Note: the PDK is modified. The flow below ran on IHP SG13G2 with a modified .lib file, in which the cells' delays, pin capacitances and power were randomly rescaled. The results are therefore not those of the original IHP SG13G2. The other PDK files (.lef, .gds, wire RC) are unchanged.

File: config.mk
export PLATFORM = ihp-sg13g2
export DESIGN_NAME = ssy_rr_arb
export DESIGN_NICKNAME = d
export VERILOG_FILES = /design/src/rtl/ssy_rr_arb.sv
export SDC_FILE = /design/constraint.sdc
export NUM_CORES = 1
export LEC_CHECK = 0
export ABC_CLOCK_PERIOD_IN_PS = 1600
export BUFFER_PORTS_ARGS = -buffer_cell sg13g2_buf_2
export CORE_MARGIN = 24
export CORE_UTILIZATION = 40
export CTS_CLUSTER_DIAMETER = 80
export DETAILED_ROUTE_END_ITERATION = 8
export GPL_ROUTABILITY_DRIVEN = 0
export LIB_FILES = /design/modified/sg13g2_stdcell_typ_1p20V_25C.lib
export PLACE_DENSITY_LB_ADDON = 0.15
export SYNTH_ARGS = -nofsm -noshare
export SYNTH_HDL_FRONTEND = slang
export SYNTH_SLANG_ARGS = --single-unit
File: constraint.sdc
create_clock -name clk -period 1.6 [get_ports clk]
set_input_delay 0.08 -clock clk [delete_from_list [all_inputs] [get_ports clk]]
set_output_delay 0.08 -clock clk [all_outputs]
set_load 0.03 [all_outputs]
File: src/rtl/ssy_rr_arb.sv
// Round-robin arbiter: captures per-channel requests, grants one channel for GRANT_CYCLES, then COOLDOWN gap.
// Latency: request sampled at edge t is granted after edge t+1; a channel's request is ignored while its idle is low.
module ssy_rr_arb #(
  parameter int NUM_CH       = 4,
  parameter int GRANT_CYCLES = 2,
  parameter int COOLDOWN     = 1,
  parameter int CW           = $clog2(NUM_CH)
) (
  input  logic              clk,
  input  logic              reset,
  input  logic [NUM_CH-1:0] request,
  output logic [NUM_CH-1:0] idle,
  output logic [NUM_CH-1:0] granted,
  output logic              grant_valid,
  output logic [CW-1:0]     grant_id
);

  localparam int CNT_W = $clog2(GRANT_CYCLES + COOLDOWN + 1);

  typedef enum logic [1:0] {ARB, GRANT, COOL} state_t;

  state_t            state;
  logic [NUM_CH-1:0] pend;
  logic [NUM_CH-1:0] clr_mask;
  logic [NUM_CH-1:0] sel_oh;
  logic [CW-1:0]     ptr;
  logic [CW-1:0]     sel_id;
  logic [CW-1:0]     nxt_ptr;
  logic [CNT_W-1:0]  cnt;
  logic              sel_vld;
  logic              grant_done;

  assign idle       = ~pend;
  assign grant_done = (state == GRANT) && (cnt == '0);
  assign nxt_ptr    = (grant_id == CW'(NUM_CH - 1)) ? '0 : grant_id + 1'b1;

  // granted is one-hot on the served channel, so it doubles as the pend clear mask
  always_comb begin
    clr_mask = '0;
    if (grant_done) clr_mask = granted;
  end

  // Scan from the highest offset down so the channel nearest ptr wins
  always_comb begin
    int idx;
    sel_vld = 1'b0;
    sel_id  = '0;
    sel_oh  = '0;
    idx     = 0;
    for (int k = NUM_CH - 1; k >= 0; k--) begin
      idx = int'(ptr) + k;
      if (idx >= NUM_CH) idx = idx - NUM_CH;
      if (pend[CW'(idx)]) begin
        sel_vld = 1'b1;
        sel_id  = CW'(idx);
      end
    end
    sel_oh[sel_id] = sel_vld;
  end

  always_ff @(posedge clk or posedge reset) begin
    if (reset) begin
      state       <= ARB;
      pend        <= '0;
      ptr         <= '0;
      cnt         <= '0;
      granted     <= '0;
      grant_valid <= 1'b0;
      grant_id    <= '0;
    end else begin
      pend <= (pend | (request & idle)) & ~clr_mask;
      case (state)
        ARB: begin
          if (sel_vld) begin
            granted     <= sel_oh;
            grant_valid <= 1'b1;
            grant_id    <= sel_id;
            cnt         <= CNT_W'(GRANT_CYCLES - 1);
            state       <= GRANT;
          end
        end
        GRANT: begin
          if (cnt == '0) begin
            granted     <= '0;
            grant_valid <= 1'b0;
            grant_id    <= '0;
            ptr         <= nxt_ptr;
            if (COOLDOWN > 0) begin
              cnt   <= CNT_W'(COOLDOWN - 1);
              state <= COOL;
            end else begin
              state <= ARB;
            end
          end else begin
            cnt <= cnt - 1'b1;
          end
        end
        COOL: begin
          if (cnt == '0) state <= ARB;
          else           cnt   <= cnt - 1'b1;
        end
        default: state <= ARB;
      endcase
    end
  end

endmodule

File: ihp-sg13g2_excerpts/config.mk
# From ihp-sg13g2/config.mk (excerpt)
# A value set with ?= is a default, which the design's own settings replace.
export DONT_USE_CELLS += \
sg13g2_lgcp_1 \
sg13g2_sighold \
sg13g2_slgcp_1 \
sg13g2_dfrbp_2
export IO_PLACER_V ?= Metal2
export IO_PLACER_H ?= Metal3
export CORE_MARGIN ?= 17.5
export PLACE_DENSITY ?= 0.65
export MIN_ROUTING_LAYER    ?= Metal2
export MAX_ROUTING_LAYER    ?= Metal5
File: ihp-sg13g2_excerpts/tech.lef
# From ihp-sg13g2/lef/sg13g2_tech.lef (excerpt)
LAYER Metal1
  TYPE ROUTING ;
  DIRECTION HORIZONTAL ;
  PITCH 0.42 ;
  WIDTH 0.16 ;
END Metal1
LAYER Metal2
  TYPE ROUTING ;
  DIRECTION VERTICAL ;
  PITCH 0.48 ;
  WIDTH 0.20 ;
END Metal2
LAYER Metal3
  TYPE ROUTING ;
  DIRECTION HORIZONTAL ;
  PITCH 0.42 ;
  WIDTH 0.20 ;
END Metal3
LAYER Metal4
  TYPE ROUTING ;
  DIRECTION VERTICAL ;
  PITCH 0.48 ;
  WIDTH 0.20 ;
END Metal4
LAYER Metal5
  TYPE ROUTING ;
  DIRECTION HORIZONTAL ;
  PITCH 0.42 ;
  WIDTH 0.20 ;
END Metal5
# From ihp-sg13g2/lef/sg13g2_stdcell.lef (excerpt)
SITE CoreSite
  CLASS CORE ;
  SIZE 0.48 BY 3.78 ;
END CoreSite
File: ihp-sg13g2_excerpts/setRC.tcl
# From ihp-sg13g2/setRC.tcl (excerpt)
# Resistance in kohm and capacitance in pF, per um of wire. Final timing uses extracted values instead.
set_layer_rc -layer Metal2 -resistance 2.53519E-03 -capacitance 1.69121E-04
set_layer_rc -layer Metal3 -resistance 1.54329E-03 -capacitance 1.82832E-04
set_layer_rc -layer Metal4 -resistance 6.31424E-04 -capacitance 1.66454E-04
set_layer_rc -layer Metal5 -resistance 6.84051E-04 -capacitance 8.57431E-05
set_wire_rc -signal -resistance 2.07259E-03 -capacitance 1.73072E-04
set_wire_rc -clock -resistance 2.48603E-03 -capacitance 1.44812E-04
File: ihp-sg13g2_excerpts/modified/cells.lib
/* Modified .lib (not the original IHP SG13G2 values) */
/* Excerpt of the modified library that the flow read. It holds, for a selection of cell families,
   the type with the most instances after synthesis of run 1. Some cells of the worst setup path
   after synthesis of run 1 are included. Some of that path's arcs have their delay table, with only
   the index points near the path's slews and loads. The other tables are samples, cut to their
   first index points. Everything else is left out. */
/* /design/modified/sg13g2_stdcell_typ_1p20V_25C.lib (modified) */
library (sg13g2_stdcell_typ_1p20V_25C) {
  delay_model : table_lookup;
  capacitive_load_unit (1,pf);
  leakage_power_unit : "1pW";
  time_unit : "1ns";
  voltage_unit : "1V";
  nom_voltage : 1.2;
  power_lut_template (POWER_7x7ds1) {
    variable_1 : input_transition_time;
    variable_2 : total_output_net_capacitance;
  }
  lu_table_template (TIMING_DELAY_7x7ds1) {
    variable_1 : input_net_transition;
    variable_2 : total_output_net_capacitance;
  }
  power_lut_template (passive_POWER_7x1ds1) {
    variable_1 : input_transition_time;
  }
  cell (sg13g2_a22oi_1) {
    area : 10.8486;
    cell_leakage_power : 116.647;
    pin (Y) {
      direction : "output";
      function : "!((A1*A2)+(B1*B2))";
      timing () {
        related_pin : "A1";
        timing_sense : negative_unate;
        timing_type : combinational;
        cell_rise (TIMING_DELAY_7x7ds1) {
          index_1 ("0.0186, 0.0966");
          index_2 ("0.001, 0.0234");
          values ( \
            "0.0443417, 0.152151", \
            "0.067263, 0.179462" \
          );
        }
      }
    }
    pin (A1) {
      direction : "input";
      capacitance : 0.0030105;
      rise_capacitance : 0.00298815;
      fall_capacitance : 0.00303285;
    }
    pin (A2) {
      direction : "input";
      capacitance : 0.00300282;
      rise_capacitance : 0.00305265;
      fall_capacitance : 0.002953;
    }
    pin (B1) {
      direction : "input";
      capacitance : 0.00294673;
      rise_capacitance : 0.0030798;
      fall_capacitance : 0.00281368;
    }
    pin (B2) {
      direction : "input";
      capacitance : 0.00292493;
      rise_capacitance : 0.00298643;
      fall_capacitance : 0.00286344;
    }
  }
  cell (sg13g2_and2_1) {
    area : 9.072;
    cell_leakage_power : 134.858;
    pin (X) {
      direction : "output";
      function : "(A*B)";
      timing () {
        related_pin : "A";
        timing_sense : positive_unate;
        timing_type : combinational;
        cell_rise (TIMING_DELAY_7x7ds1) {
          index_1 ("0.0186, 0.0966, 0.174");
          index_2 ("0.001, 0.0234");
          values ( \
            "0.0709383, 0.144538", \
            "0.105381, 0.180022", \
            "0.127984, 0.203509" \
          );
        }
      }
    }
    pin (A) {
      direction : "input";
      capacitance : 0.00251713;
      rise_capacitance : 0.00251893;
      fall_capacitance : 0.00251533;
    }
    pin (B) {
      direction : "input";
      capacitance : 0.00251076;
      rise_capacitance : 0.0025636;
      fall_capacitance : 0.00245791;
    }
  }
  cell (sg13g2_buf_8) {
    area : 23.5872;
    cell_leakage_power : 540.298;
    pin (X) {
      direction : "output";
      function : "A";
      timing () {
        related_pin : "A";
        timing_sense : positive_unate;
        timing_type : combinational;
        cell_rise (TIMING_DELAY_7x7ds1) {
          index_1 ("0.0186, 0.0966");
          index_2 ("0.001, 0.1872");
          values ( \
            "0.0536356, 0.123563", \
            "0.0899314, 0.160987" \
          );
        }
      }
      internal_power () {
        related_pin : "A";
        rise_power (POWER_7x7ds1) {
          index_1 ("0.0186, 0.0966");
          index_2 ("0.001, 0.1872");
          values ( \
            "0.036906, 0.0411269", \
            "0.036179, 0.0390997" \
          );
        }
      }
    }
    pin (A) {
      direction : "input";
      capacitance : 0.010022;
      rise_capacitance : 0.0101894;
      fall_capacitance : 0.00985458;
    }
  }
  cell (sg13g2_dfrbpq_1) {
    area : 48.9888;
    cell_leakage_power : 280.784;
    pin (Q) {
      direction : "output";
      function : "IQ";
      timing () {
        related_pin : "CLK";
        timing_sense : non_unate;
        timing_type : rising_edge;
        cell_fall (TIMING_DELAY_7x7ds1) {
          index_1 ("0.0186, 0.0966");
          index_2 ("0.001, 0.0234");
          values ( \
            "0.197485, 0.267671", \
            "0.245624, 0.315972" \
          );
        }
      }
    }
    pin (CLK) {
      direction : "input";
      capacitance : 0.00321283;
      rise_capacitance : 0.00344445;
      fall_capacitance : 0.00294261;
      internal_power () {
        rise_power (passive_POWER_7x1ds1) {
          index_1 ("0.0186, 0.0966");
          values ( \
            "0.00872697, 0.0084218" \
          );
        }
      }
    }
    pin (D) {
      direction : "input";
      capacitance : 0.00164676;
      rise_capacitance : 0.00163505;
      fall_capacitance : 0.00165848;
    }
    pin (RESET_B) {
      direction : "input";
      capacitance : 0.00590053;
      rise_capacitance : 0.00591204;
      fall_capacitance : 0.00589092;
    }
    ff (IQ,IQN) {
      clear : "RESET_B'";
      clocked_on : "CLK";
      next_state : "D";
    }
  }
  cell (sg13g2_inv_1) {
    area : 5.4432;
    cell_leakage_power : 49.7725;
    pin (Y) {
      direction : "output";
      function : "!(A)";
      timing () {
        related_pin : "A";
        timing_sense : negative_unate;
        timing_type : combinational;
        cell_rise (TIMING_DELAY_7x7ds1) {
          index_1 ("0.0186, 0.0966");
          index_2 ("0.001, 0.0234");
          values ( \
            "0.0203591, 0.0840479", \
            "0.0394351, 0.126105" \
          );
        }
      }
    }
    pin (A) {
      direction : "input";
      capacitance : 0.00355564;
      rise_capacitance : 0.00361981;
      fall_capacitance : 0.00349148;
    }
  }
  cell (sg13g2_mux2_2) {
    area : 19.9584;
    cell_leakage_power : 306.199;
    pin (X) {
      direction : "output";
      function : "(!S*A0)+(S*A1)";
      timing () {
        related_pin : "A0";
        timing_sense : positive_unate;
        timing_type : combinational;
        cell_rise (TIMING_DELAY_7x7ds1) {
          index_1 ("0.0186, 0.0966");
          index_2 ("0.001, 0.0468, 0.078");
          values ( \
            "0.0837106, 0.156019, 0.197136", \
            "0.118751, 0.191475, 0.232524" \
          );
        }
      }
    }
    pin (A0) {
      direction : "input";
      capacitance : 0.00327105;
      rise_capacitance : 0.00331763;
      fall_capacitance : 0.00322447;
    }
    pin (A1) {
      direction : "input";
      capacitance : 0.00339282;
      rise_capacitance : 0.00343956;
      fall_capacitance : 0.00334608;
    }
    pin (S) {
      direction : "input";
      capacitance : 0.00594977;
      rise_capacitance : 0.00600455;
      fall_capacitance : 0.00589499;
    }
  }
  cell (sg13g2_nand2_1) {
    area : 7.2576;
    pin (Y) {
      direction : "output";
      function : "!(A*B)";
      timing () {
        related_pin : "B";
        timing_sense : negative_unate;
        timing_type : combinational;
        cell_rise (TIMING_DELAY_7x7ds1) {
          index_1 ("0.0186, 0.0966, 0.174, 0.3294");
          index_2 ("0.001, 0.0234");
          values ( \
            "0.0394539, 0.134453", \
            "0.0778325, 0.198875", \
            "0.0982475, 0.250469", \
            "0.125237, 0.331303" \
          );
        }
      }
    }
    pin (A) {
      direction : "input";
      capacitance : 0.00369399;
      rise_capacitance : 0.00374738;
      fall_capacitance : 0.0036406;
    }
    pin (B) {
      direction : "input";
      capacitance : 0.00381199;
      rise_capacitance : 0.00396292;
      fall_capacitance : 0.00366106;
    }
  }
  cell (sg13g2_nand3_1) {
    area : 9.072;
    cell_leakage_power : 61.0294;
    pin (Y) {
      direction : "output";
      function : "!(A*B*C)";
      timing () {
        related_pin : "B";
        timing_sense : negative_unate;
        timing_type : combinational;
        cell_fall (TIMING_DELAY_7x7ds1) {
          index_1 ("0.0186, 0.0966");
          index_2 ("0.001, 0.0234, 0.039");
          values ( \
            "0.0794391, 0.281078, 0.41965", \
            "0.118158, 0.332367, 0.471637" \
          );
        }
      }
    }
    pin (A) {
      direction : "input";
      capacitance : 0.00368611;
      rise_capacitance : 0.00373215;
      fall_capacitance : 0.00364006;
    }
    pin (B) {
      direction : "input";
      capacitance : 0.00385215;
      rise_capacitance : 0.00398708;
      fall_capacitance : 0.00371721;
    }
    pin (C) {
      direction : "input";
      capacitance : 0.00381334;
      rise_capacitance : 0.00396832;
      fall_capacitance : 0.00365836;
    }
  }
  cell (sg13g2_nor2b_1) {
    area : 9.072;
    cell_leakage_power : 96.3909;
    pin (Y) {
      direction : "output";
      function : "!(A+!B_N)";
    }
    pin (A) {
      direction : "input";
      capacitance : 0.003362;
      rise_capacitance : 0.00344699;
      fall_capacitance : 0.00327702;
    }
    pin (B_N) {
      direction : "input";
      capacitance : 0.00260582;
      rise_capacitance : 0.00264055;
      fall_capacitance : 0.0025711;
    }
  }
  cell (sg13g2_nor4_2) {
    area : 21.7728;
    pin (Y) {
      direction : "output";
      function : "!(A+B+C+D)";
      timing () {
        related_pin : "A";
        timing_sense : negative_unate;
        timing_type : combinational;
        cell_rise (TIMING_DELAY_7x7ds1) {
          index_1 ("0.0186, 0.0966, 0.174");
          index_2 ("0.001, 0.0468");
          values ( \
            "0.107868, 0.374531", \
            "0.13256, 0.399756", \
            "0.148715, 0.418704" \
          );
        }
      }
    }
    pin (A) {
      direction : "input";
      capacitance : 0.00662271;
      rise_capacitance : 0.0065462;
      fall_capacitance : 0.00669921;
    }
    pin (B) {
      direction : "input";
      capacitance : 0.00657473;
      rise_capacitance : 0.00655478;
      fall_capacitance : 0.00659467;
    }
    pin (C) {
      direction : "input";
      capacitance : 0.00652287;
      rise_capacitance : 0.00655517;
      fall_capacitance : 0.00649057;
    }
    pin (D) {
      direction : "input";
      capacitance : 0.00636407;
      rise_capacitance : 0.00657648;
      fall_capacitance : 0.00615165;
    }
  }
  cell (sg13g2_o21ai_1) {
    area : 9.072;
    cell_leakage_power : 60.7872;
    pin (Y) {
      direction : "output";
      function : "!((A1+A2)*B1)";
      timing () {
        related_pin : "A1";
        timing_sense : negative_unate;
        timing_type : combinational;
        cell_rise (TIMING_DELAY_7x7ds1) {
          index_1 ("0.0186, 0.0966, 0.174");
          index_2 ("0.001, 0.0234, 0.039");
          values ( \
            "0.0728572, 0.243753, 0.360773", \
            "0.10393, 0.279075, 0.396402", \
            "0.124134, 0.309304, 0.427061" \
          );
        }
      }
      internal_power () {
        related_pin : "B1";
        rise_power (POWER_7x7ds1) {
          index_1 ("0.0186, 0.0966, 0.174");
          index_2 ("0.001, 0.0234, 0.039");
          values ( \
            "0.00124282, 0.0016197, 0.00161411", \
            "0.00113027, 0.00144649, 0.00147509", \
            "0.00123908, 0.00134034, 0.0014404" \
          );
        }
      }
    }
    pin (A1) {
      direction : "input";
      capacitance : 0.00387728;
      rise_capacitance : 0.00398381;
      fall_capacitance : 0.00377076;
    }
    pin (A2) {
      direction : "input";
      capacitance : 0.00384169;
      rise_capacitance : 0.00405667;
      fall_capacitance : 0.00362671;
    }
    pin (B1) {
      direction : "input";
      capacitance : 0.00369107;
      rise_capacitance : 0.00379456;
      fall_capacitance : 0.00358759;
    }
  }
  cell (sg13g2_or3_2) {
    area : 14.5152;
    cell_leakage_power : 103.935;
    pin (X) {
      direction : "output";
      function : "(A+B+C)";
      timing () {
        related_pin : "C";
        timing_sense : positive_unate;
        timing_type : combinational;
        cell_rise (TIMING_DELAY_7x7ds1) {
          index_1 ("0.0966, 0.174, 0.3294, 0.6408");
          index_2 ("0.001, 0.0468, 0.078");
          values ( \
            "0.0844921, 0.142323, 0.176783", \
            "0.10608, 0.165912, 0.200363", \
            "0.137524, 0.20109, 0.235035", \
            "0.18125, 0.253208, 0.286987" \
          );
        }
      }
    }
    pin (A) {
      direction : "input";
      capacitance : 0.00248226;
      rise_capacitance : 0.00249022;
      fall_capacitance : 0.00247429;
    }
    pin (B) {
      direction : "input";
      capacitance : 0.00242068;
      rise_capacitance : 0.00245408;
      fall_capacitance : 0.00238728;
    }
    pin (C) {
      direction : "input";
      capacitance : 0.00230084;
      rise_capacitance : 0.0023952;
      fall_capacitance : 0.00220648;
    }
  }
  cell (sg13g2_xor2_1) {
    area : 14.5152;
    cell_leakage_power : 86.864;
    pin (X) {
      direction : "output";
      function : "(A^B)";
      timing () {
        related_pin : "A";
        timing_sense : non_unate;
        timing_type : combinational;
        cell_rise (TIMING_DELAY_7x7ds1) {
          index_1 ("0.0186, 0.0966, 0.174");
          index_2 ("0.001, 0.0234");
          values ( \
            "0.0810422, 0.26312", \
            "0.120529, 0.308798", \
            "0.144693, 0.347249" \
          );
        }
      }
    }
    pin (A) {
      direction : "input";
      capacitance : 0.00626234;
      rise_capacitance : 0.00633688;
      fall_capacitance : 0.0061878;
    }
    pin (B) {
      direction : "input";
      capacitance : 0.00559781;
      rise_capacitance : 0.00568628;
      fall_capacitance : 0.00550935;
    }
  }
}
(results with the modified .lib)
# ---- Word-level counts from Yosys, hierarchy flattened
# Cells that the tools add are included.
dict set report totals {
  reg_bits 17
  output_inout_bits 11
  word_cells 92
}
dict set report classes {
  eq_ne 7
  n_reduce_logical 10
  n_mux 43
  bitwise 6
  order_cmp 10
  addsub 9
}
# op n
set ops {}
lappend ops {{$mux W2} 15}
lappend ops {{$lt A2 B4 Y1 const B} 4}
lappend ops {{$mux W1} 15}
lappend ops {{$and A4 B4 Y4} 3}
lappend ops {{$mux W4} 3}
lappend ops {{$pmux W2 S3} 2}
lappend ops {{$sub A2 B1 Y2 const B} 5}
lappend ops {{$ge A3 B3 Y1 const B} 3}
lappend ops {{$reduce_and A3 Y1} 3}
lappend ops {{$bmux W1 S2} 4}
lappend ops {{$not A4 Y4} 2}
lappend ops {{$pmux W4 S2} 1}
lappend ops {{$add A2 B2 Y3 const B} 2}
lappend ops {{$ne A2 B2 Y1 const B} 3}
lappend ops {{$eq A2 B2 Y1 const B} 2}
lappend ops {{$logic_not A2 Y1} 2}
lappend ops {{$or A4 B4 Y4} 1}
lappend ops {{$pmux W2 S2} 1}
lappend ops {{$add A2 B1 Y3 const B} 1}
lappend ops {{$ge A2 B3 Y1 const B} 1}
lappend ops {{$lt A2 B3 Y1 const B} 1}
lappend ops {{$reduce_bool A3 Y1} 1}
lappend ops {{$add A2 B1 Y2 const B} 1}
lappend ops {{$demux W1 S2} 1}
lappend ops {{7 further kinds} 8}

# ---- Longest topological paths before layout
# Gate-level depths: netlist of run 1.
dict set report logic_depth {
  ltp_word 17
  ltp_mapped 6
  depth_no_buf 4
}

# ---- Worst setup path before layout of run 1
# Ideal clock, no wire load.
dict set report synth_timing {
  path_type {reg-to-reg}
  start {reg pend[3]}
  end {reg grant_id[1]}
  slack_ns 0.562
  stages_incl_launch_ff 6
  n_path_buf 1
  setup_time_ns 0.169
  period_less_slack_ns 1.038
  arrival_ns 0.869
  path_cell_list {dfrbpq_1 nor4_2 or3_2 buf_8 nand3_1 nand2_1}
}
dict set report synth_via {
  elab_chain_len 9
  word_cells_on_any_way 24
}
# element line
set synth_lines {}
lappend synth_lines {{start: declaration} 23} ;# logic [NUM_CH-1:0] pend;
lappend synth_lines {{start signal: assignment} 71} ;# pend <= (pend | (request & idle)) & ~clr_mask;
lappend synth_lines {{$bmux W1 S2} 53} ;# if (pend[CW'(idx)]) begin
lappend synth_lines {{$mux W1 (not written as such) (2 in a row)} 53}
lappend synth_lines {{$mux W2 or $mux W1 (tied branches) (4 in a row)} 53}
lappend synth_lines {{$mux W2 or $ne A2 B2 Y1 (tied branches)} --}
lappend synth_lines {{$pmux W2 S2 or $reduce_and A3 Y1 (tied branches)} --}
lappend synth_lines {{end signal: assignment} 77} ;# grant_id <= sel_id;
lappend synth_lines {{end: declaration} 15} ;# output logic [CW-1:0] grant_id
# Parallel ways exist; a longest one is shown, timed or not. The select of a mux whose other input is x is not followed.
# A chain may end at the register's enable or synchronous reset.

# ---- Final worst setup path of run 1
dict set report layout_timing {
  start {reg pend[0]}
  end {reg granted[2]}
}
dict set report layout_via {
  elab_chain_len 14
  word_cells_on_any_way 30
}
# element line
set layout_lines {}
lappend layout_lines {{$bmux W1 S2} 53}
lappend layout_lines {{$mux W1 (not written as such) (2 in a row)} 53}
lappend layout_lines {{$mux W2 (4 in a row)} 53}
lappend layout_lines {{$lt A2 B3 Y1 (not written as such) or $ge A2 B1 Y1 (tied branches)} 58} ;# sel_oh[sel_id] = sel_vld;
lappend layout_lines {{$logic_and A1 B1 Y1 (not written as such)} 58}
lappend layout_lines {{$mux W1 (not written as such)} 58}
lappend layout_lines {{$demux W1 S2} 58}
lappend layout_lines {{$and A4 B4 Y4 (no source line)} --}
lappend layout_lines {{$mux W4} 74} ;# if (sel_vld) begin
lappend layout_lines {{$pmux W4 S2} 72} ;# case (state)
lappend layout_lines {{end signal: assignment} 75} ;# granted <= sel_oh;
lappend layout_lines {{end: declaration} 13} ;# output logic [NUM_CH-1:0] granted,
# Parallel ways exist; a longest one is shown, timed or not. The select of a mux whose other input is x is not followed.

# ---- Use of the excerpt's cells after synthesis of run 1
# lib_cell n total_area_um2
set synth_cell_usage {}
lappend synth_cell_usage {dfrbpq_1 17 832.8}
lappend synth_cell_usage {o21ai_1 12 108.9}
lappend synth_cell_usage {inv_1 11 59.9}
lappend synth_cell_usage {nand3_1 7 63.5}
lappend synth_cell_usage {a22oi_1 6 65.1}
lappend synth_cell_usage {nor2b_1 6 54.4}
lappend synth_cell_usage {nand2_1 5 36.3}
lappend synth_cell_usage {buf_8 3 70.8}
lappend synth_cell_usage {and2_1 2 18.1}
lappend synth_cell_usage {nor4_2 1 21.8}
lappend synth_cell_usage {mux2_2 1 20.0}
lappend synth_cell_usage {or3_2 1 14.5}
lappend synth_cell_usage {xor2_1 1 14.5}
lappend synth_cell_usage {{other types (10)} 18 201.4}
lappend synth_cell_usage {total 91 1581.9}

# ---- Worst setup path after synthesis of run 1, arc by arc
# Ideal clock, no wire load.
dict set report synth_launch {
  path_type {reg-to-reg}
  launch_clk_at_ns 0.0000
}
# lib_cell pins edges in_slew_ns fanout load_cap_pF cell_delay_ns t_out_ns
set synth_arcs {}
lappend synth_arcs {dfrbpq_1 CLK->Q rise->fall 0.0000 6 0.0230 0.2549 0.2549}
lappend synth_arcs {nor4_2 A->Y fall->rise 0.0993 5 0.0162 0.2217 0.4766}
lappend synth_arcs {or3_2 C->X rise->rise 0.1937 1 0.0102 0.1222 0.5988}
lappend synth_arcs {buf_8 A->X rise->rise 0.0329 8 0.0305 0.0714 0.6702}
lappend synth_arcs {nand3_1 B->Y rise->fall 0.0281 1 0.0037 0.1083 0.7785}
lappend synth_arcs {nand2_1 B->Y fall->rise 0.1306 1 0.0016 0.0906 0.8691}
dict set report synth_capture {
  arrival_ns 0.8691
  t_required_ns 1.4307
  slack_ns 0.5616
}

(results with the modified .lib)
==> run summary, run 1 <==
setup_tns -> 0 ns
crit-path max FO -> 6
pins over their fanout limit -> 0
most common cell after layout, fill and taps aside -> buf_2
Port Buffers -> 16
DR DRC count -> 0
# clock sinks -> 17
Clock Path Buffers -> 2
outcome -> finished, final reports clean
Tapcell Cnt -> 0
Root Driver -> buf_2
Crit Reg-Reg Startpoint -> pend[0]
CTS tree -> done
Synth Instances -> 91
per-cell routed wire length -> 23.7 um
Mapped Area -> 1580 um^2
H-tree depth -> 2
vias in the first global route -> 760
post-route ant nets -> 0
Routed WL -> 2750 um
CP Capture Type -> flip-flop
Net Count, Synth -> 97
Warnings, synthesis -> 1
first-pass GRT wire length -> 4600 um
Die Area -> 12300 um^2
DP HPWL -> 2160 um
clock skew -> 0.00675 ns
postcts setup bufs -> 0
worst min-delay path class -> input port to flip-flop
Max IR drop VDD -> 4090 uV
post-cts sizing count -> 0
Die Height -> 111 um
Die W -> 111 um
Via density -> 6.09
Startpoint Class -> flip-flop
core area -> 3570 um^2
Slew @ Worst Pin -> 0.260 ns
sequential cell area fraction in the yosys report -> 0.526
distinct cell type count after synthesis -> 23
largest net degree at the start of global routing -> 9
Post-Syn Area per Cell -> 17.4 um^2
Highest Clock Rate -> 812 MHz
Final setup viols -> 0
Finished Layout Cells -> 116
# hold bufs at CTS -> 0
share of cells above drive strength 1 -> 0.224
Worst Hold Launch -> request[2]
drt first pass iters -> 4
worst path arrival time -> 1.24 ns
Worst Path Required -> 1.61 ns
Max-slew headroom -> 0.896
post-layout util -> 0.488
Clk pin slew, worst setup/hold paths -> 0.06 ns
DR vias -> 706
Final nets -> 121
Slew Viols, Final -> 0
period utilization -> 0.769
CTS buffer count -> 5
Leak -> 72.2 nW
area grow syn2layout -> 9.98%
critical path class -> flip-flop to flip-flop
Clock Latency Late Sink -> 0.19 ns
dpl cells -> 108
PwrDens -> 514 nW/um^2
Yosys reg bits -> 17
Total GRT Usage -> 0.0351
final hold vios -> 0
Ports -> 17
std cell rows -> 15
1st-iter DRT viols -> 50
Starting Density -> 0.444
MaxCap Viol Count -> 0
ant diodes -> 0
most frequent cells in the layout -> buf_2, dfrbpq_1, inv_1
CP Launch Point -> pend[0]
Final Critical Period -> 1.23 ns
initial antenna violation count -> 0
RSZ-0062 raised after global routing -> false
GRT Residual Overflow -> 0
-- path summary, 6_finish.rpt --
check / endpoint / slack (ns) / cells past startpoint
max in group asynchronous: grant_valid / 1.09 / 3
setup reg to reg: granted[2] / 0.37 / 4
min in group asynchronous: cnt[1] / 0.17 / 2
hold / removal: pend[2] / 0.06 / 3
setup / recovery: granted[2] / 0.37 / 4
hold reg to reg: pend[1] / 0.36 / 1
-- through the flow --
stage                     worst slack [ns]  power, mW  hold WS (ns)  area (um^2)
after CTS                            0.376      0.900        0.0587         1740
after floorplan                      0.562      0.690         0.194         1580
after global placement               0.405      0.726         0.263         1680
final                                0.369      0.895        0.0635         1740
after global routing                 0.233      0.949        0.0469         1740
after detailed placement             0.413      0.727         0.265         1680
-- layer usage --
metal,routed length (um),vias to the layer above,GRT usage
Metal1,-,376,-
Metal2,1310,322,0.0806
Metal3,1410,8,0.0616
Metal4,34,0,0
Metal5,0,-,0
-- sequential cells by signal, indices dropped and copies added, names as in the netlist --
signal and count:
pend 4, ptr 2, state 2, grant_id 2, granted 4, cnt 2, grant_valid 1
-- where the power goes --
group / switching (mW) / internal [mW]
Clock: 0.107 / 0.0675
Combinational: 0.123 / 0.0650
Sequential: 0.0378 / 0.494
Total: 0.268 / 0.627
-- cell usage after synthesis --
cell type  count  share of area
dfrbpq_1      17           0.53
o21ai_1       12          0.069
inv_1         11          0.038
nand3_1        7          0.040
a22oi_1        6          0.041
nor2b_1        6          0.034
nand2_1        5          0.023
nor2_1         4          0.018
a21o_1         3          0.024
buf_8          3          0.045
a21oi_1        2          0.011
a221oi_1       2          0.018
and2_1         2          0.011
nand2b_1       2          0.011
buf_4          1         0.0092
mux2_1         1          0.011
mux2_2         1          0.013
nand2_2        1         0.0069
nor3_1         1         0.0057
nor3_2         1          0.010
nor4_2         1          0.014
or3_2          1         0.0092
xor2_1         1         0.0092
-- worst max-delay path, cell delays in order, from the launching register on --
cell,delay (ns)
dfrbpq_1,0.35
nor4_2,0.12
nor3_1,0.16
nand3_1,0.27
o21ai_1,0.16
-- area by class of cell --
cell class	instances	area [um^2]
fill	206	1830
sequential	17	833
multi-input combinational	59	604
timing repair buffer	21	181
inverter	11	59.9
clock buffer	5	45.4
clock inverter	3	16.3
-- kinds of logic after synthesis --
family                    Yosys count  share of synthesized area
AOI/OAI and AO/OA                  25                      0.164
xor gates and xnor gates            1                    0.00918
buffers and inverters              15                     0.0918
DFF                                17                      0.526
muxes                               2                     0.0241
and+or+nand+nor                    31                      0.185
Power figures use the tool's default switching activity.
==> run 2: changes to the inputs <==
--- a/config.mk
+++ b/config.mk
@@ -5,7 +5,8 @@
 export SDC_FILE = /design/constraint.sdc
 export NUM_CORES = 1
 export LEC_CHECK = 0
-export ABC_CLOCK_PERIOD_IN_PS = 1600
+export ABC_AREA = 1
+export ABC_CLOCK_PERIOD_IN_PS = 1000
 export BUFFER_PORTS_ARGS = -buffer_cell sg13g2_buf_2
 export CORE_MARGIN = 24
 export CORE_UTILIZATION = 40
==> constraint.sdc (replaced) <==
create_clock -name clk -period 1 [get_ports clk]
set_input_delay 0.05 -clock clk [delete_from_list [all_inputs] [get_ports clk]]
set_output_delay 0.05 -clock clk [all_outputs]
set_load 0.03 [all_outputs]
(results with the modified .lib)
==> run summary, run 2 <==
outcome -> finished, violations left
violations in the final reports -> setup timing
std cell rows -> 17 (+2)
pins over their fanout limit -> 0 (unchanged)
CP cell instances -> buf_8, inv_8, nor2_2, nor2_2, nor2_2, and2_2, nor2_2, nor2_2, inv_2, nor2b_1, a21oi_1, inv_1
RSZ-0062 raised after global routing -> true
count leader, synth -> nor2_1
Final Critical Period -> 1.20 ns (-0.0331 ns)
Slew Viols, Final -> 0 (unchanged)
register area -> 835 um^2 (+0.22%)
CP Buf/Inv Count -> 4 (+4)
DP HPWL -> 2720 um (+26%)
CTS buffer count -> 5 (unchanged)
sequential cell area fraction in the yosys report -> 0.463 (-0.0632)
post-layout util -> 0.556 (+0.0676)
CP Capture Type -> flip-flop
Clock Latency Late Sink -> 0.18 ns (about the same)
Net Count, Synth -> 137 (+41%)
Warnings, synthesis -> 1 (unchanged)
Die W -> 115 um (+3.7%)
Post-Syn Area per Cell -> 13.7 um^2 (-21%)
CTS tree -> done
critical path's slowest cell -> dfrbpq_2
switching share of power -> 0.404 (+0.105)
most frequent CP cell -> nor2_2
Tot Pwr -> 2.44 mW (+170%)
crit-path max FO -> 7 (+1)
clock skew -> 0.00106 ns (-0.00569 ns)
final worst slack -> -0.198 ns (-0.567 ns)
Flop pwr share -> 0.399 (-0.195)
Tapcell Cnt -> 0 (unchanged)
first-pass GRT wire length -> 6100 um (+33%)
Leak -> 77.2 nW (+6.9%)
Finished Layout Cells -> 184 (+59%)
largest net degree at the start of global routing -> 9 (unchanged)
Final setup viols -> 10 (+10)
Clk pin slew, worst setup/hold paths -> 0.06 ns (about the same)
Yosys top cell area share -> 0.463 (-0.0632)
Clk network pwr share -> 0.116 (-0.079)
most frequent cells after synthesis -> nor2_1, inv_1, dfrbpq_1
Starting Density -> 0.419 (-0.0244)
Startpoint Class -> flip-flop
GRT Residual Overflow -> 0 (unchanged)
Max-slew headroom -> 0.921 (+0.0247)
most frequent cells in the layout -> nor2_2, inv_1, buf_2
initial antenna violation count -> 0 (unchanged)
Worst Path Required -> 1.05 ns (-0.56 ns)
Via density -> 5.20 (-15%)
Comb pwr share -> 0.485 (+0.274)
# hold bufs at CTS -> 0 (unchanged)
Die Height -> 115 um (+3.7%)
H-tree depth -> 2 (unchanged)
final hold vios -> 0 (unchanged)
most common cell after layout, fill and taps aside -> nor2_2
top flop regs -> granted (4), pend (4)
Yosys top cell by area -> dfrbpq_1
MaxCap Viol Count -> 0 (unchanged)
Area contributors post-synth -> dfrbpq_1, nor2_1, nor2_2, inv_1, a21oi_1
Port Buffers -> 16 (unchanged)
main flop type after synthesis -> dfrbpq_1
Clock Path Buffers -> 2 (unchanged)
ant diodes -> 0 (unchanged)
dpl cells -> 169 (+56%)
Root Driver -> buf_2
period utilization -> 1.20 (+0.428)
core area -> 4290 um^2 (+20%)
per-cell routed wire length -> 19.6 um (-17%)
Internal Dissipation -> 1.45 mW (+130%)
vias in the first global route -> 1003 (+32%)
Final nets -> 189 (+56%)
# clock sinks -> 17 (unchanged)
post-route ant nets -> 0 (unchanged)
area grow syn2layout -> 32.5%
worst min-delay path class -> input port to flip-flop
multi-input logic area -> 856 um^2 (+42%)
Synth Instances -> 131 (+44%)
Yosys reg bits -> 17 (unchanged)
drt first pass iters -> 4 (unchanged)
Ports -> 17 (unchanged)
Filler cells -> 279 (+35%)
Max IR drop VDD -> 9210 uV (+130%)
Die Area -> 13200 um^2 (+7.6%)
worst path arrival time -> 1.24 ns (about the same)
Crit path largest cell delay -> 0.27 ns (-0.08 ns)
PwrDens -> 1020 nW/um^2 (+99%)
DR DRC count -> 0 (unchanged)
Highest Clock Rate -> 835 MHz (+2.8%)
distinct cell type count after synthesis -> 21 (-8.7%)
DR vias -> 956 (+35%)
Slew @ Worst Pin -> 0.198 ns (-0.0619 ns)
Psw -> 986 uW (+270%)
share of cells above drive strength 1 -> 0.418 (+0.194)
Routed WL -> 3620 um (+32%)
critical path class -> flip-flop to flip-flop
Total GRT Usage -> 0.0433 (+0.00821)
1st-iter DRT viols -> 53 (+6.0%)
Mapped Area -> 1800 um^2 (+14%)
CP top delay family -> simple AND/OR/NAND/NOR gates
## run 2: worst paths after layout
kind,from,end,slack (ns),cells after the start
hold reg to reg,cnt[1],cnt[1],0.35,1
setup / recovery,ptr[0],granted[3],-0.20,12
setup reg to reg,ptr[0],granted[3],-0.20,12
hold / removal,request[0],pend[0],0.04,3
min in group asynchronous,reset,grant_valid,0.18,2
max in group asynchronous,reset,state[1],0.54,3
## run 2: cell type report
class / instances / area share
clock inverters: 3 / 0.00685
multi-input cells: 82 / 0.359
repair buffers: 47 / 0.186
flip-flops and latches: 17 / 0.350
inverters: 30 / 0.0784
clock buffers: 5 / 0.0190
## run 2: what timing repair did
item / 4_1_cts / 5_1_grt
resized for setup: 12 / 12
setup buffers: 5 / 3
pin swaps: 13 / 6
endpoints found under the setup margin: 10 / 16
## run 2: per-stage QoR
stage	hold slack (ns)	cell area [um^2]	setup slack, ns	setup TNS (ns)
2_1_floorplan	0.166	1850	-0.107	-0.608
5_1_grt	0.0167	2380	-0.293	-2.49
3_3_place_gp	0.228	2160	-0.169	-1.28
6_report	0.0381	2380	-0.198	-1.57
4_1_cts	0.0320	2310	-0.181	-1.37
3_5_place_dp	0.237	2160	-0.206	-1.39
## run 2: worst min-delay path, stage by stage
cell and delay [ns]:
buf_2 0.05, inv_1 0.03, a22oi_1 0.05
## run 2: metal layers
layer / GRT usage / routed length (um) / vias to the layer above
Metal1: - / - / 526
Metal2: 0.112 / 2020 / 412
Metal3: 0.0667 / 1490 / 18
Metal4: 0 / 107 / 0
Metal5: 0 / 0 / -
## run 2: logic make-up (layout without fill, tap and decap cells)
| group | count (synthesis) | after routing | share of synthesized area |
|---|---|---|---|
| DFF | 17 | 17 | 0.463 |
| AOI/OAI and AO/OA | 25 | 25 | 0.141 |
| buffers and inverters | 32 | 85 | 0.118 |
| and+or+nand+nor | 56 | 56 | 0.269 |
| xor gates and xnor gates | 1 | 1 | 0.00807 |
## run 2: power groups by stage
stage / Sequential, mW / Clock (mW) / Combinational (mW)
after CTS: 0.974 / 0.290 / 1.12
final: 0.974 / 0.282 / 1.18
after global placement: 0.983 / 0 / 0.997
after detailed placement: 0.984 / 0 / 1.01
after global routing: 0.985 / 0.328 / 1.31
after floorplan: 1.06 / 0 / 0.605
==> run 3: changes to the inputs <==
--- a/config.mk
+++ b/config.mk
@@ -8,6 +8,7 @@
 export ABC_AREA = 1
 export ABC_CLOCK_PERIOD_IN_PS = 1000
 export BUFFER_PORTS_ARGS = -buffer_cell sg13g2_buf_2
+export CORE_ASPECT_RATIO = 0.9
 export CORE_MARGIN = 24
 export CORE_UTILIZATION = 40
 export CTS_CLUSTER_DIAMETER = 80
(results with the modified .lib)
==> run summary, run 3 (synthesized netlist as in run 2, its figures left out) <==
outcome -> finished, violations left
violations in the final reports -> setup timing
Root Driver -> buf_4
worst path arrival time -> 1.24 ns (about the same)
# clock sinks -> 17 (unchanged)
Total GRT Usage -> 0.0420 (-0.00132)
DP HPWL -> 2880 um (+5.9%)
Flop pwr share -> 0.390 (-0.009)
Startpoint Class -> flip-flop
Die Height -> 112 um (-3.0%)
Slew @ Worst Pin -> 0.184 ns (-0.0134 ns)
Max-slew headroom -> 0.926 (+0.00535)
Starting Density -> 0.421 (+0.00196)
first-pass GRT wire length -> 6010 um (-1.4%)
per-cell routed wire length -> 20.2 um (+2.6%)
Clock Path Buffers -> 2 (unchanged)
Ports -> 17 (unchanged)
Crit Reg-Reg Startpoint -> ptr[0]
Tapcell Cnt -> 0 (unchanged)
largest net degree at the start of global routing -> 8 (-1)
core area -> 4270 um^2 (-0.47%)
Leak -> 78.2 nW (+1.3%)
DR DRC count -> 0 (unchanged)
Internal Dissipation -> 1.50 mW (+3.6%)
Clock Latency Late Sink -> 0.18 ns (about the same)
PwrDens -> 1060 nW/um^2 (+3.4%)
Worst Path Required -> 1.04 ns (about the same)
WHS -> 0.0446 ns (+0.00649 ns)
Tot Pwr -> 2.50 mW (+2.3%)
Die Area -> 13200 um^2 (about the same)
Final setup viols -> 10 (unchanged)
Via density -> 5.17 (-0.44%)
CTS buffer count -> 5 (unchanged)
worst min-delay path class -> input port to flip-flop
post-layout util -> 0.552 (-0.00335)
setup_tns -> -1.63 ns (-0.0591 ns)
area grow syn2layout -> 31.1%
CTS tree -> done
Comb pwr share -> 0.460 (-0.025)
initial antenna violation count -> 0 (unchanged)
Slew Viols, Final -> 0 (unchanged)
H-tree depth -> 2 (unchanged)
final hold vios -> 0 (unchanged)
drt first pass iters -> 3 (-1)
1st-iter DRT viols -> 44 (-17%)
CP Launch Point -> ptr[0]
ant diodes -> 0 (unchanged)
Highest Clock Rate -> 835 MHz (about the same)
Psw -> 991 uW (+0.46%)
Worst R2R Path Depth -> 11 (-1)
Clk pin slew, worst setup/hold paths -> 0.04 ns (-0.02 ns)
Die W -> 119 um (+3.2%)
pins over their fanout limit -> 0 (unchanged)
GRT Residual Overflow -> 0 (unchanged)
std cell rows -> 16 (-1)
DR vias -> 957 (+0.10%)
MaxCap Viol Count -> 0 (unchanged)
top flop regs -> granted (4), pend (4)
most frequent cells in the layout -> inv_1, nor2_2, buf_1
Final nets -> 190 (+0.53%)
clock skew -> 0.00156 ns (+0.000498 ns)
CP Capture Type -> flip-flop
RSZ-0062 raised after global routing -> true
period utilization -> 1.20 (about the same)
vias in the first global route -> 1019 (+1.6%)
switching share of power -> 0.397 (-0.00739)
crit-path max FO -> 7 (unchanged)
worst r2r dst -> granted[1]
Routed WL -> 3730 um (+3.2%)
final worst slack -> -0.198 ns (-0.000362 ns)
share of cells above drive strength 1 -> 0.389 (-0.0293)
Port Buffers -> 16 (unchanged)
most common cell after layout, fill and taps aside -> inv_1
Max IR drop VDD -> 6100 uV (-34%)
# hold bufs at CTS -> 0 (unchanged)
R2R Setup Slk -> -0.20 ns (about the same)
Worst Setup EP -> granted[1]
Clk network pwr share -> 0.150 (+0.034)
post-route ant nets -> 0 (unchanged)
critical path class -> flip-flop to flip-flop
Final Critical Period -> 1.20 ns (+0.000362 ns)
## run 3: cell types whose count changed in the layout (fill, tap and decap cells not counted), sizes merged
cell,change
buf,+1
## run 3: worst min-delay path by stage
stage	from	endpoint	slack (ns)	cells after the start
finish	request[2]	pend[2]	0.04	3
global route	request[0]	pend[0]	0.04	3
CTS	request[2]	pend[2]	0.04	3
detailed placement	request[2]	pend[2]	0.23	3
global placement	request[3]	pend[3]	0.23	3
floorplan	request[0]	pend[0]	0.17	2
## run 3: critical path: stages, from the launching register on
cell and delay (ns):
dfrbpq_2 0.26, buf_8 0.09, inv_8 0.03, nor2_2 0.06, buf_1 0.09, nor3_2 0.04, nor2_1 0.12, a21oi_2 0.10
or2_1 0.10, a21oi_2 0.07, a21oi_1 0.06, inv_1 0.03
## run 3: power groups by stage
stage | registers (mW) | clock network, mW | logic, mW
after global routing | 0.994 | 0.422 | 1.26
after global placement | 0.984 | 0 | 1.02
after detailed placement | 0.983 | 0 | 1.04
after floorplan | 1.06 | 0 | 0.605
after CTS | 0.977 | 0.385 | 1.09
final | 0.974 | 0.375 | 1.15
## run 3: timing repair
item	in CTS	in global routing
resized for setup	5	8
pin swaps	11	5
setup buffers	5	3
endpoints found under the setup margin	10	17
## run 3: cell type report
cell class / count / area, um^2
clock buffer: 5 / 72.6
multi-input combinational: 82 / 833
sequential: 17 / 835
inverter: 30 / 189
fill: 260 / 1910
timing repair buffer: 48 / 412
clock inverter: 3 / 16.3
## run 3: stage by stage
stage          worst slack, ns  std cells  instance area (um^2)
2_1_floorplan           -0.107        131                  1850
3_3_place_gp            -0.167        169                  2160
3_5_place_dp            -0.194        169                  2160
4_1_cts                 -0.182        182                  2310
5_1_grt                 -0.291        185                  2360
6_report                -0.198        185                  2360
## run 3: layer usage
metal | routed length, um | vias to the layer above | global-route usage
Metal2 | 1960 | 425 | 0.101
Metal1 | - | 520 | -
Metal5 | 0 | - | 0
Metal3 | 1680 | 12 | 0.0681
Metal4 | 86 | 0 | 0.00285
